### config.mk
export PLATFORM = asap7
export DESIGN_NAME = load_store_unit
export DESIGN_NICKNAME = d
export VERILOG_FILES = /design/src/rtl/load_store_unit.sv
export SDC_FILE = /design/constraint.sdc
export NUM_CORES = 1
export LEC_CHECK = 0
export ABC_AREA = 1
export BUFFER_PORTS_ARGS = -buffer_cell BUFx2_ASAP7_75t_R
export CORE_ASPECT_RATIO = 1.5
export CORE_UTILIZATION = 55
export CORNER = BC
export DETAILED_ROUTE_END_ITERATION = 6
export GPL_ROUTABILITY_DRIVEN = 0
export PLACE_DENSITY = 0.87
export REMOVE_ABC_BUFFERS = 1
export SLEW_MARGIN = 20
export SYNTH_ARGS = -nofsm -noshare
export SYNTH_HDL_FRONTEND = slang
export SYNTH_SLANG_ARGS = --single-unit
### constraint.sdc
# times in ps, capacitances in fF
create_clock -name clk -period 302 [get_ports clk]
set_input_delay 15.1 -clock clk [delete_from_list [all_inputs] [get_ports clk]]
set_output_delay 15.1 -clock clk [all_outputs]
set_load 5 [all_outputs]
### src/rtl/load_store_unit.sv
// rtl/load_store_unit.sv - RV64 load/store unit over a 64-bit doubleword memory
//
// Ports:
//   clk, rst_n                   clock, asynchronous active-low reset
//   req_valid/req_ready          request handshake from execute stage
//   req_we, req_funct3           store flag and RV funct3 (size / signedness)
//   req_addr, req_wdata          byte address, right-aligned store data
//   resp_valid/resp_err          one-cycle completion pulse, error flag
//   resp_rdata                   extended load data (0 for stores and errors)
//   mem_read/mem_write           registered memory strobes
//   mem_addr, mem_wdata          doubleword index, full doubleword to write
//   mem_rdata                    read data, valid the cycle after mem_read
module load_store_unit #(
  parameter int ADDR_W = 11
) (
  input  logic              clk,
  input  logic              rst_n,
  input  logic              req_valid,
  output logic              req_ready,
  input  logic              req_we,
  input  logic [2:0]        req_funct3,
  input  logic [ADDR_W-1:0] req_addr,
  input  logic [63:0]       req_wdata,
  output logic              resp_valid,
  output logic              resp_err,
  output logic [63:0]       resp_rdata,
  output logic              mem_read,
  output logic              mem_write,
  output logic [ADDR_W-4:0] mem_addr,
  output logic [63:0]       mem_wdata,
  input  logic [63:0]       mem_rdata
);

  localparam logic [2:0] IDLE     = 3'd0;
  localparam logic [2:0] RD_ISSUE = 3'd1;
  localparam logic [2:0] RD_WAIT  = 3'd2;
  localparam logic [2:0] WR_ISSUE = 3'd3;
  localparam logic [2:0] RESP     = 3'd4;

  logic [2:0]        state_q, state_d;
  logic              we_q, we_d;
  logic [2:0]        funct3_q, funct3_d;
  logic [2:0]        off_q, off_d;
  logic [63:0]       wdata_q, wdata_d;
  logic              mem_read_q, mem_read_d;
  logic              mem_write_q, mem_write_d;
  logic [ADDR_W-4:0] mem_addr_q, mem_addr_d;
  logic [63:0]       mem_wdata_q, mem_wdata_d;
  logic              resp_valid_q, resp_valid_d;
  logic              resp_err_q, resp_err_d;
  logic [63:0]       resp_rdata_q, resp_rdata_d;

  logic        req_bad;
  logic [5:0]  sh;
  logic [63:0] shifted, load_ext, lane_mask, bit_mask, merged;

  // The memory index is the only part of the upper address needed later,
  // so only the byte offset is kept beside it.
  always_comb begin
    logic [2:0] off;
    logic       misal;
    logic       illegal;
    off     = req_addr[2:0];
    misal   = ((req_funct3[1:0] == 2'b01) && off[0])
            || ((req_funct3[1:0] == 2'b10) && (off[1:0] != 2'b00))
            || ((req_funct3[1:0] == 2'b11) && (off != 3'b000));
    illegal = req_we ? req_funct3[2] : (req_funct3 == 3'b111);
    req_bad = misal || illegal;
  end

  // Load extraction and store merge both work on the doubleword read in RD_WAIT.
  always_comb begin
    sh      = {off_q, 3'b000};
    shifted = mem_rdata >> sh;
    case (funct3_q)
      3'b000:  load_ext = {{56{shifted[7]}},  shifted[7:0]};
      3'b001:  load_ext = {{48{shifted[15]}}, shifted[15:0]};
      3'b010:  load_ext = {{32{shifted[31]}}, shifted[31:0]};
      3'b011:  load_ext = shifted;
      3'b100:  load_ext = {56'd0, shifted[7:0]};
      3'b101:  load_ext = {48'd0, shifted[15:0]};
      3'b110:  load_ext = {32'd0, shifted[31:0]};
      default: load_ext = 64'd0;
    endcase
    case (funct3_q[1:0])
      2'b00:   lane_mask = 64'h0000_0000_0000_00FF;
      2'b01:   lane_mask = 64'h0000_0000_0000_FFFF;
      2'b10:   lane_mask = 64'h0000_0000_FFFF_FFFF;
      default: lane_mask = 64'hFFFF_FFFF_FFFF_FFFF;
    endcase
    bit_mask = lane_mask << sh;
    merged   = (mem_rdata & ~bit_mask) | ((wdata_q << sh) & bit_mask);
  end

  // Strobes and response fields are single-cycle pulses; address and write
  // data hold so mem_addr stays stable from issue through WR_ISSUE.
  always_comb begin
    state_d      = state_q;
    we_d         = we_q;
    funct3_d     = funct3_q;
    off_d        = off_q;
    wdata_d      = wdata_q;
    mem_read_d   = 1'b0;
    mem_write_d  = 1'b0;
    mem_addr_d   = mem_addr_q;
    mem_wdata_d  = mem_wdata_q;
    resp_valid_d = 1'b0;
    resp_err_d   = 1'b0;
    resp_rdata_d = 64'd0;
    case (state_q)
      IDLE: begin
        if (req_valid) begin
          we_d     = req_we;
          funct3_d = req_funct3;
          off_d    = req_addr[2:0];
          wdata_d  = req_wdata;
          if (req_bad) begin
            state_d      = RESP;
            resp_valid_d = 1'b1;
            resp_err_d   = 1'b1;
          end else if (req_we && (req_funct3[1:0] == 2'b11)) begin
            state_d     = WR_ISSUE;
            mem_write_d = 1'b1;
            mem_addr_d  = req_addr[ADDR_W-1:3];
            mem_wdata_d = req_wdata;
          end else begin
            state_d    = RD_ISSUE;
            mem_read_d = 1'b1;
            mem_addr_d = req_addr[ADDR_W-1:3];
          end
        end
      end
      RD_ISSUE: state_d = RD_WAIT;
      RD_WAIT: begin
        if (we_q) begin
          state_d     = WR_ISSUE;
          mem_write_d = 1'b1;
          mem_wdata_d = merged;
        end else begin
          state_d      = RESP;
          resp_valid_d = 1'b1;
          resp_rdata_d = load_ext;
        end
      end
      WR_ISSUE: begin
        state_d      = RESP;
        resp_valid_d = 1'b1;
      end
      default: state_d = IDLE;
    endcase
  end

  always_ff @(posedge clk or negedge rst_n) begin
    if (!rst_n) begin
      state_q      <= IDLE;
      we_q         <= 1'b0;
      funct3_q     <= 3'd0;
      off_q        <= 3'd0;
      wdata_q      <= 64'd0;
      mem_read_q   <= 1'b0;
      mem_write_q  <= 1'b0;
      mem_addr_q   <= '0;
      mem_wdata_q  <= 64'd0;
      resp_valid_q <= 1'b0;
      resp_err_q   <= 1'b0;
      resp_rdata_q <= 64'd0;
    end else begin
      state_q      <= state_d;
      we_q         <= we_d;
      funct3_q     <= funct3_d;
      off_q        <= off_d;
      wdata_q      <= wdata_d;
      mem_read_q   <= mem_read_d;
      mem_write_q  <= mem_write_d;
      mem_addr_q   <= mem_addr_d;
      mem_wdata_q  <= mem_wdata_d;
      resp_valid_q <= resp_valid_d;
      resp_err_q   <= resp_err_d;
      resp_rdata_q <= resp_rdata_d;
    end
  end

  assign req_ready  = (state_q == IDLE);
  assign mem_read   = mem_read_q;
  assign mem_write  = mem_write_q;
  assign mem_addr   = mem_addr_q;
  assign mem_wdata  = mem_wdata_q;
  assign resp_valid = resp_valid_q;
  assign resp_err   = resp_err_q;
  assign resp_rdata = resp_rdata_q;

endmodule
# After elaboration in Yosys (flattened, before gate mapping)
# Cells that the tools add are included.
# W data, S select, Z words.
[classes] n_reduce_logical=16 n_eq_ne=19 n_shift=3 n_mux=29 n_bitwise=5
[op_table] cell="$pmux W64 S7" n=1
[op_table] cell="$mux W64" n=6
[op_table] cell="$pmux W64 S3" n=1
[op_table] cell="$and A64 B64 Y64" n=2
[op_table] cell="$pmux W64 S2" n=1
[op_table] cell="$shl A64 B6 Y64" n=2
[op_table] cell="$not A64 Y64" n=1
[op_table] cell="$or A64 B64 Y64" n=1
[op_table] cell="$shr A64 B6 Y64" n=1
[op_table] cell="$mux W1" n=13
[op_table] cell="$eq A3 B2 Y1 const B" n=4
[op_table] cell="$eq A3 B3 Y1 const B" n=4
[op_table] cell="$pmux W3 S4" n=1
[op_table] cell="$mux W3" n=3
[op_table] cell="$eq A2 B2 Y1 const B" n=3
[op_table] cell="$eq A3 B1 Y1 const B" n=2
[op_table] cell="$logic_not A3 Y1" n=2
[op_table] cell="$ne A2 B2 Y1 const B" n=3
[op_table] cell="$reduce_and A5 Y1" n=1
[op_table] cell="$eq A2 B1 Y1 const B" n=2
[op_table] cell="$logic_and A1 B1 Y1" n=4
[op_table] cell="$reduce_bool A2 Y1" n=2
[op_table] cell="$logic_or A1 B1 Y1" n=3
[op_table] cell="$pmux W1 S3" n=1
[op_table] cell="other kinds (8)" n=8
[word_totals] out_inout_bits=141 reg_bits=214

# Logic depth before layout (Yosys ltp)
# Gate-level depths: netlist (run 1).
[depth] word_depth=8 ltp_mapped=11 mapped_depth_nobuf=9

# Worst setup path after synthesis (run 1)
# OpenSTA, ideal clock, no wires.
[synth_path] path_type="register -> register" start="reg off_q[1]" end="reg mem_wdata_q[32] (netlist: mem_wdata[32])" n_path_buf=1 required_time_ps=286.9 period_less_slack_ps=222.3 arrival_ps=207.2 path_slack_ps=79.7 setup_ps=15.1 stages_incl_launch_ff=10 cell_sequence="DFFASRHQNx1 > INVx4 > NOR2x2 > NAND2x2 > AND3x1 > BUFx5 > INVx4 > NAND2x1 > NAND2x1 > AOI21x1"
[synth_via] elab_chain_cells=6 word_cells_on_any_way=8 cone_classes="shift: 2; mux: 2; bitwise: 4"
[synth_lines] item="start, declared" line="43" rtl="logic [2:0] off_q, off_d;"
[synth_lines] item="start signal, assigned" line="158" rtl="off_q <= 3'd0;"
[synth_lines] item="start signal, assigned" line="171" rtl="off_q <= off_d;"
[synth_lines] item="$shl A64 B6 Y64" line="91" rtl="bit_mask = lane_mask << sh;"
[synth_lines] item="$not A64 Y64" line="92" rtl="merged = (mem_rdata & ~bit_mask) | ((wdata_q << sh) & bit_mask);"
[synth_lines] item="$and A64 B64 Y64" line="92"
[synth_lines] item="$or A64 B64 Y64 (*)" line="92"
[synth_lines] item="$mux W64 (*)" line="135" rtl="if (we_q) begin"
[synth_lines] item="$pmux W64 S2 (*)" line="110" rtl="case (state_q)"
[synth_lines] item="end signal, assigned" line="176" rtl="mem_wdata_q <= mem_wdata_d;"
[synth_lines] item="end, declared" line="48" rtl="logic [63:0] mem_wdata_q, mem_wdata_d;"
# Every way passes the cells marked *; elsewhere a longest branch is shown, timed or not. The select of a mux whose other input is x is not followed.
# A chain may end at the register's enable or synchronous reset.

# Worst setup path in the final report (run 1)
[layout_path] start="reg off_q[2]" end="reg mem_wdata_q[61] (netlist: mem_wdata[61])"
# The elaborated chain is that of the path after synthesis.

==> metrics.yaml, run 1 <==
finalHoldViolCount: 0
fin_nets: 2763
hold_path_depth: 6
setup_viol: 0
route.m3.wl_mm: 3.46
min-delay-start: "mem_rdata[49]"
clk_latency_ps: 64
min_to: "mem_wdata[49]"
ys_warn_count: 1
ioPinCount: 287
synth_cell_types: 32
min_period_over_period_pct: 94.0
worstPathRequired_ps: 353
skew_ps: 6.55
synthCells: 1838
max_cap_viol_count: 0
power.leakage_nw: 149
clkPwrFrac_pct: 9.5
gr-total-overflow: 0
relSlewSlack_pct: 27.5
use_m3_pct: 34.6
grt-busiest-layer: "M2"
synth-seq-cells: 214
swShare_pct: 51.8
cts_buffers: 13
pwr-share-seq_pct: 21.6
vias: 20100
power.internal_mw: 4.16
total_power_mw: 8.63
num_rows: 91
wl_per_cell_um: 2.44
slew_violations: 0
io_buffers: 286
path_clk_slew_ps: 15
cp_max_fo: 17
root_buffer: "BUFx8"
synth_area_um2: 227
synth_flop_cell: "DFFASRHQNx1"
cts_buffer_depth: 3
worstMarginPinSlew_ps: 232
ant_nets: 0
diodes: 0
dp_cells: 2449
grt_pass1_wl_mm: 10.3
synthToLayoutAreaGrowth_pct: 26.9
drc: 0
dieArea_um2: 499
run_status: "complete, no violations"
layout.cells.non_filler: 2805
drt_pass1_iterations: 4
rr_worst_depth: 8
hp-class: "primary input to flop"
htreeDepth: 1
path_class: "flop to flop"
coreArea_um2: 406
synth_area_per_cell_um2: 0.123
route.m4.wl_mm: 1.08
m4_usage_pct: 4.41
gr-usage-m2_pct: 34.9
drive_above_1_share_pct: 34.9
power_switching_mw: 4.47
die_h_um: 26.9
fin_crit_ps: 284
ys_seq_area_share_pct: 35.8
wirelength_mm: 6.85
vdd_ir_drop_max_mv: 16.7
fmax_mhz: 3520
grt.total_usage_pct: 16.3
worstReg2RegStart: "off_q[2]"
drt-vias-per-instance: 7.16
p_per_area_nw_per_um2: 30000
wl_m2_mm: 1.92
grt_max_degree: 79
rsz0062_at_grt: "no"
cts-resized-gates: 0
r2r_slack_ps: 18
r2r_end: "mem_wdata[61]"
startpoint_type: "flop"
grt_pass1_vias: 18700
die_w_um: 18.6
endpoint_kind: "flop"
synth-async-reset-ratio_pct: 100
dpl.hpwl_mm: 4.74
cts_tree: "done"
comb_power_share_pct: 68.9
worstPathArrival_ps: 335
start_util_pct: 55.9
drtIter0Drc: 411
cts.sinks: 214
==> metrics by stage <==
stage	util, %	hold slack [ps]	area, µm²	setup slack, ps	TNS (ps)
final	70.9	0.708	288	18.0	0
after global routing	70.9	0.0601	288	15.4	0
after CTS	70.9	0.00178	288	25.1	0
after detailed placement	63.7	31.6	258	26.7	0
after global placement	63.7	31.4	258	34.6	0
after floorplan	-	-1.80	227	-748	-91015
==> kinds of logic (layout without fill, tap and decap cells) <==
family                 count (synthesis)  in the layout  synth area share [%]
AOI/OAI and AO/OA                    575            575                  27.6
buffers and inverters                366            938                  9.06
DFF                                  214            214                  35.8
other                                  1            214                0.0193
and+or+nand+nor                      682            682                  27.6
==> Yosys cell counts, drive strengths merged (3+ instances only) <==
cell type,n,share of area [%]
AO22,7,0.40
OA21,111,5.0
AOI22,6,0.39
AND2,91,3.5
OAI22,10,0.64
AO21,127,4.9
NOR3,11,0.84
AOI21,185,9.5
NAND2,259,10
AOI221,3,0.27
NAND3,17,1.2
OAI21,125,6.4
INV,245,4.8
NOR2,236,9.2
BUF,121,4.2
DFFASRHQN,214,36
OR4,19,0.85
AND3,37,1.4
OR3,11,0.42
==> final cells by class <==
cell class / instances / area [µm²]
tie cells: 214 / 9.36
clock buffers: 18 / 4.52
flip-flops and latches: 214 / 81.1
inverters: 245 / 11.0
fillers: 1905 / 118
multi-input cells: 1257 / 125
well taps: 182 / 5.31
clock inverters: 3 / 0.496
repair buffers: 672 / 50.8
==> worst max path at each step <==
stage	startpoint	end	slack, ps
after floorplan	state_q[0]	mem_wdata[24]	-748
after global placement	off_q[2]	mem_wdata[61]	35
after detailed placement	off_q[2]	mem_wdata[61]	27
after CTS	off_q[2]	mem_wdata[59]	25
after global routing	off_q[2]	mem_wdata[59]	15
final	off_q[2]	mem_wdata[61]	18
==> power by group through the flow <==
stage	Sequential (mW)	Clock, mW	Combinational, mW
floorplan	1.95	0	4.48
CTS	1.86	0.816	5.83
detailed placement	1.88	0	5.56
finish	1.86	0.823	5.94
global placement	1.87	0	5.50
global route	1.88	0.846	6.10
==> placed cells by master, fill, tap and decap left out, types with 4 or more instances in the layout <==
master         n
BUFx3         33
NOR3x1        10
AND2x2        91
NAND3x1       17
OR4x1         19
BUFx2        622
AOI22x1        6
AO22x1         7
BUFx16f       10
OAI21x1      125
OR3x1         11
OA21x2       111
AO21x1       127
DFFASRHQNx1  214
TIEHIx1      214
INVx3          5
OAI22x1       10
AND3x1        36
BUFx6f        18
BUFx8          4
NOR2x1       232
AOI21x1      185
NOR2x2         4
NAND2x1      253
NAND2x2        6
INVx1        237
==> routing by layer <==
layer,vias to the layer above,share of wire [%]
M5,4,5.7
M3,2038,51
M1,7213,-
M6,2,0
M2,10500,28
M7,-,0.015
M4,284,16
==> flip-flops by register name, indices dropped and copies added (netlist names) <==
register,cells
mem_wdata,64
resp_rdata,64
wdata_q,64
mem_addr,8
funct3_q,3
off_q,3
state_q,3
mem_read,1
mem_write,1
resp_err,1
resp_valid,1
we_q,1
==> worst max-delay path, stage by stage, from the launching register on <==
cell,delay [ps]
DFFASRHQNx1,74
INVx3,28
BUFx6f,26
AO21x1,24
NAND2x2,27
INVx2,37
NAND3x1,22
OAI21x1,10
AOI21x1,10
==> timing repair <==
item,4_1_cts,5_1_grt
endpoints found under the hold margin,252,0
setup endpoints to repair,0,0
hold buffers,335,0
setup buffers,0,0
Power figures use the tool's default switching activity.
==> inputs of run 2 (changes only) <==
CORE_ASPECT_RATIO = 2   (was 1.5)
SLEW_MARGIN = not set   (was 20)
clock period = 350 ps   (was 302 ps; I/O delays follow)
==> run 2 against run 1 <==
  * Register-to-register slack lost 2 ps
  * Global-route usage shrank 0.21 points
  * Clock-buffer cell count shrank 2
  * Clock power shrank 16%
  * Critical path depth is the same
  * The run now ends with negative hold slack unresolved
  * Highest routed layer is now M6
  * Combinational power shrank 14%
  * Fmax shrank 15%
  * Worst setup slack lost 1.9 ps
  * Routed wire length grew 0.18%
  * Critical path type unchanged
  * Hold slack lost 2.6 ps
==> metrics.yaml, run 2 (synthesis results as in run 1) <==
synthToLayoutAreaGrowth_pct: 26.3
postCtsSetupRepairBufs: 0  # unchanged
hp-class: "primary input to flop"
cts_hold_buf: 317  # -5.4%
drive_above_1_share_pct: 34.3  # -0.65 points
final_common_cell: "BUFx2"
run_status: "finished with violations"
r2r_slack_ps: 16  # -2 ps
die_h_um: 30.7  # +14%
wl_per_cell_um: 2.44  # about the same
drt-vias-per-instance: 7.24  # +1.2%
start_util_pct: 55.4  # -0.49 points
worstPathArrival_ps: 389  # +54 ps
r2r_end: "resp_rdata[43]"
seqCellArea_um2: 81.1  # unchanged
cts_buffers: 12  # -1
critical_path.max_stage_delay_ps: 68  # -6 ps
path_clk_slew_ps: 24  # +9 ps
setup_slack_ps: 16.1  # -1.92 ps
relSlewSlack_pct: 20.5  # -7.0 points
skew_ps: 6.08  # -0.467 ps
die_w_um: 16.4  # -12%
grt_pass1_wl_mm: 10.2  # -0.91%
grt.total_usage_pct: 16.1  # -0.21 points
layout.cells.non_filler: 2809  # +0.14%
crit_chain: "BUFx6f > NAND2x1 > NOR3x1 > NOR2x1 > AOI21x1 > NOR3x2 > BUFx6f > AOI21x1"
fill_cells: 1772  # -7.0%
worstPathBufferInverterCount: 2  # -1
place_area_um2: 258  # -0.12%
endpoint_kind: "flop"
max_cap_viol_count: 0  # unchanged
fin_nets: 2737  # -0.94%
min_period_over_period_pct: 95.4  # +1.4 points
hold_slack_ps: -1.85  # -2.56 ps
coreArea_um2: 410  # +0.88%
min-delay-start: "mem_rdata[58]"
num_rows: 106  # +16%
cts_tree: "done"
startpoint_type: "flop"
worstPathRequired_ps: 405  # +52 ps
power.leakage_nw: 147  # -1.5%
cts_buffer_depth: 3  # unchanged
drt_pass1_iterations: 4  # unchanged
worstReg2RegStart: "off_q[0]"
drc: 0  # unchanged
hold_path_depth: 5  # -1
cts.sinks: 214  # unchanged
violations: "negative hold slack"
dp_cells: 2470  # +0.86%
crit_path_top_delay_cell: "NAND2x1"
drtIter0Drc: 506  # +23%
fmax_mhz: 2990  # -15%
grt_max_degree: 91  # +15%
cp_max_fo: 88  # +71
vdd_ir_drop_max_mv: 10.6  # -37%
dpl.hpwl_mm: 4.54  # -4.2%
root_buffer: "BUFx8"
htreeDepth: 1  # unchanged
wirelength_mm: 6.86  # +0.18%
ant_nets: 0  # unchanged
p_per_area_nw_per_um2: 25800  # -14%
ioPinCount: 287  # unchanged
setup_viol: 0  # unchanged
cp_top_family: "simple AND/OR/NAND/NOR gates"
gr-total-overflow: 0  # unchanged
fin_crit_ps: 334  # +49.9 ps
cts-resized-gates: 0  # unchanged
dieArea_um2: 503  # +0.66%
rsz0062_at_grt: "no"
diodes: 0  # unchanged
io_buffers: 286  # unchanged
clk_latency_ps: 66  # +2 ps
rr_worst_depth: 8  # unchanged
stdcell_area_um2: 287  # -0.49%
min_to: "resp_rdata[42]"
grt_pass1_vias: 18200  # -2.6%
crit_cells: 8  # unchanged
slew_violations: 0  # unchanged
vias: 20400  # +1.4%
worstMarginPinSlew_ps: 254  # +22.3 ps
final_cell_mix: "BUFx2, NAND2x1, INVx1"
preCtsSetupSlack_ps: 42.1  # +15.4 ps
path_class: "flop to flop"
finalHoldViolCount: 1  # +1
setup_tns_ps: 0  # unchanged
multi_input_area_um2: 125  # unchanged
## run 2: cell types whose count changed in the layout (fill, tap and decap cells not counted)
cell	previous run	this run
INVx3	5	3
CKINVDCx6p67	0	1
CKINVDCx5p33	0	1
BUFx2	622	605
INVx5	0	2
BUFx3	33	31
CKINVDCx10	1	0
BUFx12	2	1
BUFx6f	18	11
## run 2: power breakdown
group,internal [mW],switching [mW],total [mW]
Combinational,1.87,3.24,5.11
Sequential,1.34,0.271,1.61
Clock,0.346,0.344,0.690
Total,3.55,3.85,7.40
## run 2: worst max-delay path by stage
stage,slack (ps),to,start
finish,16,resp_rdata[43],off_q[0]
global route,18,resp_rdata[58],off_q[2]
CTS,37,resp_rdata[51],off_q[2]
detailed placement,42,resp_rdata[51],off_q[2]
global placement,48,resp_rdata[43],off_q[2]
floorplan,-700,mem_wdata[24],state_q[0]
## run 2: per-layer routing
layer,wire [µm],global-route usage (%),up-vias
M4,1350,5.09,185
M2,1910,36.7,10700
M7,0,0,-
M6,1,0,0
M3,3410,34.0,2334
M1,-,-,7161
M5,189,2.89,2
## run 2: layout make-up
cell class / instances / share of cell area [%]
Multi-Input combinational cell: 1257 / 43.7
Sequential cell: 214 / 28.3
Timing Repair Buffer: 647 / 16.9
Inverter: 245 / 3.83
Tie cell: 214 / 3.27
Tap cell: 212 / 2.16
Clock buffer: 16 / 1.47
Clock inverter: 4 / 0.305
## run 2: tightest hold or removal path, cell delays in order
cell,delay (ps)
BUFx2,10
BUFx2,15
AND3x1,15
OAI21x1,11
AOI21x1,9
## run 2: through the flow
step	hold WS [ps]	total power [mW]	util, %
after floorplan	0.597	5.63	-
after global placement	17.8	6.33	63.0
after detailed placement	17.3	6.37	63.0
after CTS	0.0438	7.27	69.9
after global routing	0.345	7.57	70.0
final	-1.85	7.40	70.0
==> inputs of run 3 (changes only) <==
CAP_MARGIN = 10   (was not set)
clock period = 320 ps   (was 350 ps; I/O delays follow)
==> run 3 against run 2 <==
  * The run ends with negative hold slack, max-slew violations unresolved
  * Global-route usage up 0.40 points
  * Largest cell class unchanged
  * Clock power up 9.3%
  * Critical path depth down 2
  * Utilization up 0.44 points
  * Cell count up 0.68%
  * Via count down 0.14%
  * Sequential power up 9%
  * Die area unchanged
  * Flip-flop and latch count unchanged
==> metrics.yaml, run 3 (synthesis results as in run 1) <==
startpoint_type: "flop"
worstPathRequired_ps: 367  # -38 ps
grt_max_degree: 131  # +44%
dp_cells: 2486  # +0.65%
violations: "negative hold slack, max-slew violations"
dpl.hpwl_mm: 4.67  # +2.8%
die_h_um: 30.7  # unchanged
cts.sinks: 214  # unchanged
ioPinCount: 287  # unchanged
grt_pass1_vias: 18700  # +3.1%
grt_pass1_wl_mm: 10.4  # +2.4%
max_cap_viol_count: 0  # unchanged
drtIter0Drc: 482  # -4.7%
cts_tree: "done"
wirelength_mm: 6.99  # +1.9%
power.leakage_nw: 149  # +1.5%
path_clk_slew_ps: 15  # -9 ps
drt-vias-per-instance: 7.19  # -0.81%
rsz0062_at_grt: "no"
gr-total-overflow: 0  # unchanged
die_w_um: 16.4  # unchanged
coreArea_um2: 410  # unchanged
synthToLayoutAreaGrowth_pct: 27.1
final_cell_mix: "BUFx2, NAND2x1, INVx1"
drt_pass1_iterations: 4  # unchanged
p_per_area_nw_per_um2: 28300  # +9.7%
hp-class: "primary input to asynchronous set/reset pin"
route.m3.wl_mm: 3.51  # +2.9%
root_buffer: "BUFx8"
cts_buffer_depth: 3  # unchanged
cts_buffers: 12  # unchanged
fmax_mhz: 3140  # +4.7%
num_rows: 106  # unchanged
relSlewSlack_pct: -2.09  # -23 points
total_power_mw: 8.17  # +10%
postCtsSetupRepairBufs: 0  # unchanged
ant_nets: 0  # unchanged
path_class: "flop to flop"
setup_tns_ps: 0  # unchanged
diodes: 0  # unchanged
route.m4.wl_mm: 1.33  # -1.4%
hold_slack_ps: -2.23  # -0.381 ps
drc: 0  # unchanged
start_util_pct: 55.4  # unchanged
fin_crit_ps: 319  # -15.0 ps
drive_above_1_share_pct: 34.7  # +0.48 points
layout.cells.non_filler: 2828  # +0.68%
clk_latency_ps: 63  # -3 ps
fill_cells: 1812  # +2.3%
grt.total_usage_pct: 16.5  # +0.40 points
wl_per_cell_um: 2.47  # +1.3%
vias: 20300  # -0.14%
htreeDepth: 1  # unchanged
vdd_ir_drop_max_mv: 11.6  # +9.2%
run_status: "finished with violations"
worstMarginPinSlew_ps: 327  # +72.4 ps
setup_viol: 0  # unchanged
fin_nets: 2757  # +0.73%
dieArea_um2: 503  # unchanged
wl_m2_mm: 1.90  # -0.37%
io_buffers: 286  # unchanged
min_period_over_period_pct: 99.7  # +4.3 points
finalHoldViolCount: 1  # unchanged
worstPathArrival_ps: 366  # -23 ps
endpoint_kind: "flop"
cp_max_fo: 130  # +48%
skew_ps: 5.13  # -0.956 ps
slew_violations: 14  # +14
final_common_cell: "BUFx2"
## run 3: cell types whose count changed in the layout (fill, tap and decap cells not counted), sizes merged
cell     change
BUF         +20
CKINVDC      -1
## run 3: cell type report
class | count | area, µm² | area share (%)
multi-input cells | 1257 | 125 | 43.5
flip-flops and latches | 214 | 81.1 | 28.1
repair buffers | 667 | 50.5 | 17.5
inverters | 245 | 11.0 | 3.80
tie cells | 214 | 9.36 | 3.25
well taps | 212 | 6.18 | 2.14
clock buffers | 16 | 4.32 | 1.50
clock inverters | 3 | 0.539 | 0.187
## run 3: where the power goes
| group | switching (mW) | internal (mW) |
|---|---|---|
| sequential | 0.290 | 1.46 |
| combinational | 3.58 | 2.09 |
| clock | 0.370 | 0.385 |
## run 3: critical path, cell delays in order, from the launching register on
cell and delay [ps]:
DFFASRHQNx1 51, AND3x1 28, NAND2x2 12, BUFx24 26
NAND2x1 45, OA21x2 23, BUFx2 15
## run 3: layer usage
| layer | vias to the layer above | track usage, % | part of all wire (%) |
|---|---|---|---|
| M7 | - | 0.156 | 0.17 |
| M6 | 7 | 0.0127 | 0 |
| M5 | 7 | 3.84 | 3.4 |
| M4 | 218 | 6.31 | 19 |
| M3 | 2296 | 35.1 | 50 |
| M2 | 10600 | 35.3 | 27 |
| M1 | 7200 | - | - |
## run 3: worst paths after layout
| check | from | end | slack [ps] | depth (start not counted) |
|---|---|---|---|---|
| setup / recovery | state_q[0] | wdata_q[51] | 1 | 6 |
| hold / removal | rst_n | resp_rdata[48] | -2 | 4 |
| setup reg to reg | state_q[0] | wdata_q[51] | 1 | 6 |
| hold reg to reg | mem_wdata[44] | mem_wdata[44] | 48 | 3 |
| max in group asynchronous | rst_n | mem_wdata[33] | 273 | 4 |
| min in group clk | mem_rdata[29] | resp_rdata[5] | 1 | 5 |
## run 3: metrics by stage
stage / utilization (%) / area (µm²) / worst slack, ps
6_report: 70.4 / 288 / 1.10
5_1_grt: 70.4 / 288 / 25.4
4_1_cts: 70.4 / 288 / 42.0
3_5_place_dp: 63.5 / 260 / 48.9
3_3_place_gp: 63.5 / 260 / 50.9
2_1_floorplan: - / 227 / -730
## run 3: what timing repair did
action	in CTS	in global routing
resized for setup	0	0
hold endpoints to repair	266	2
hold buffers	321	2
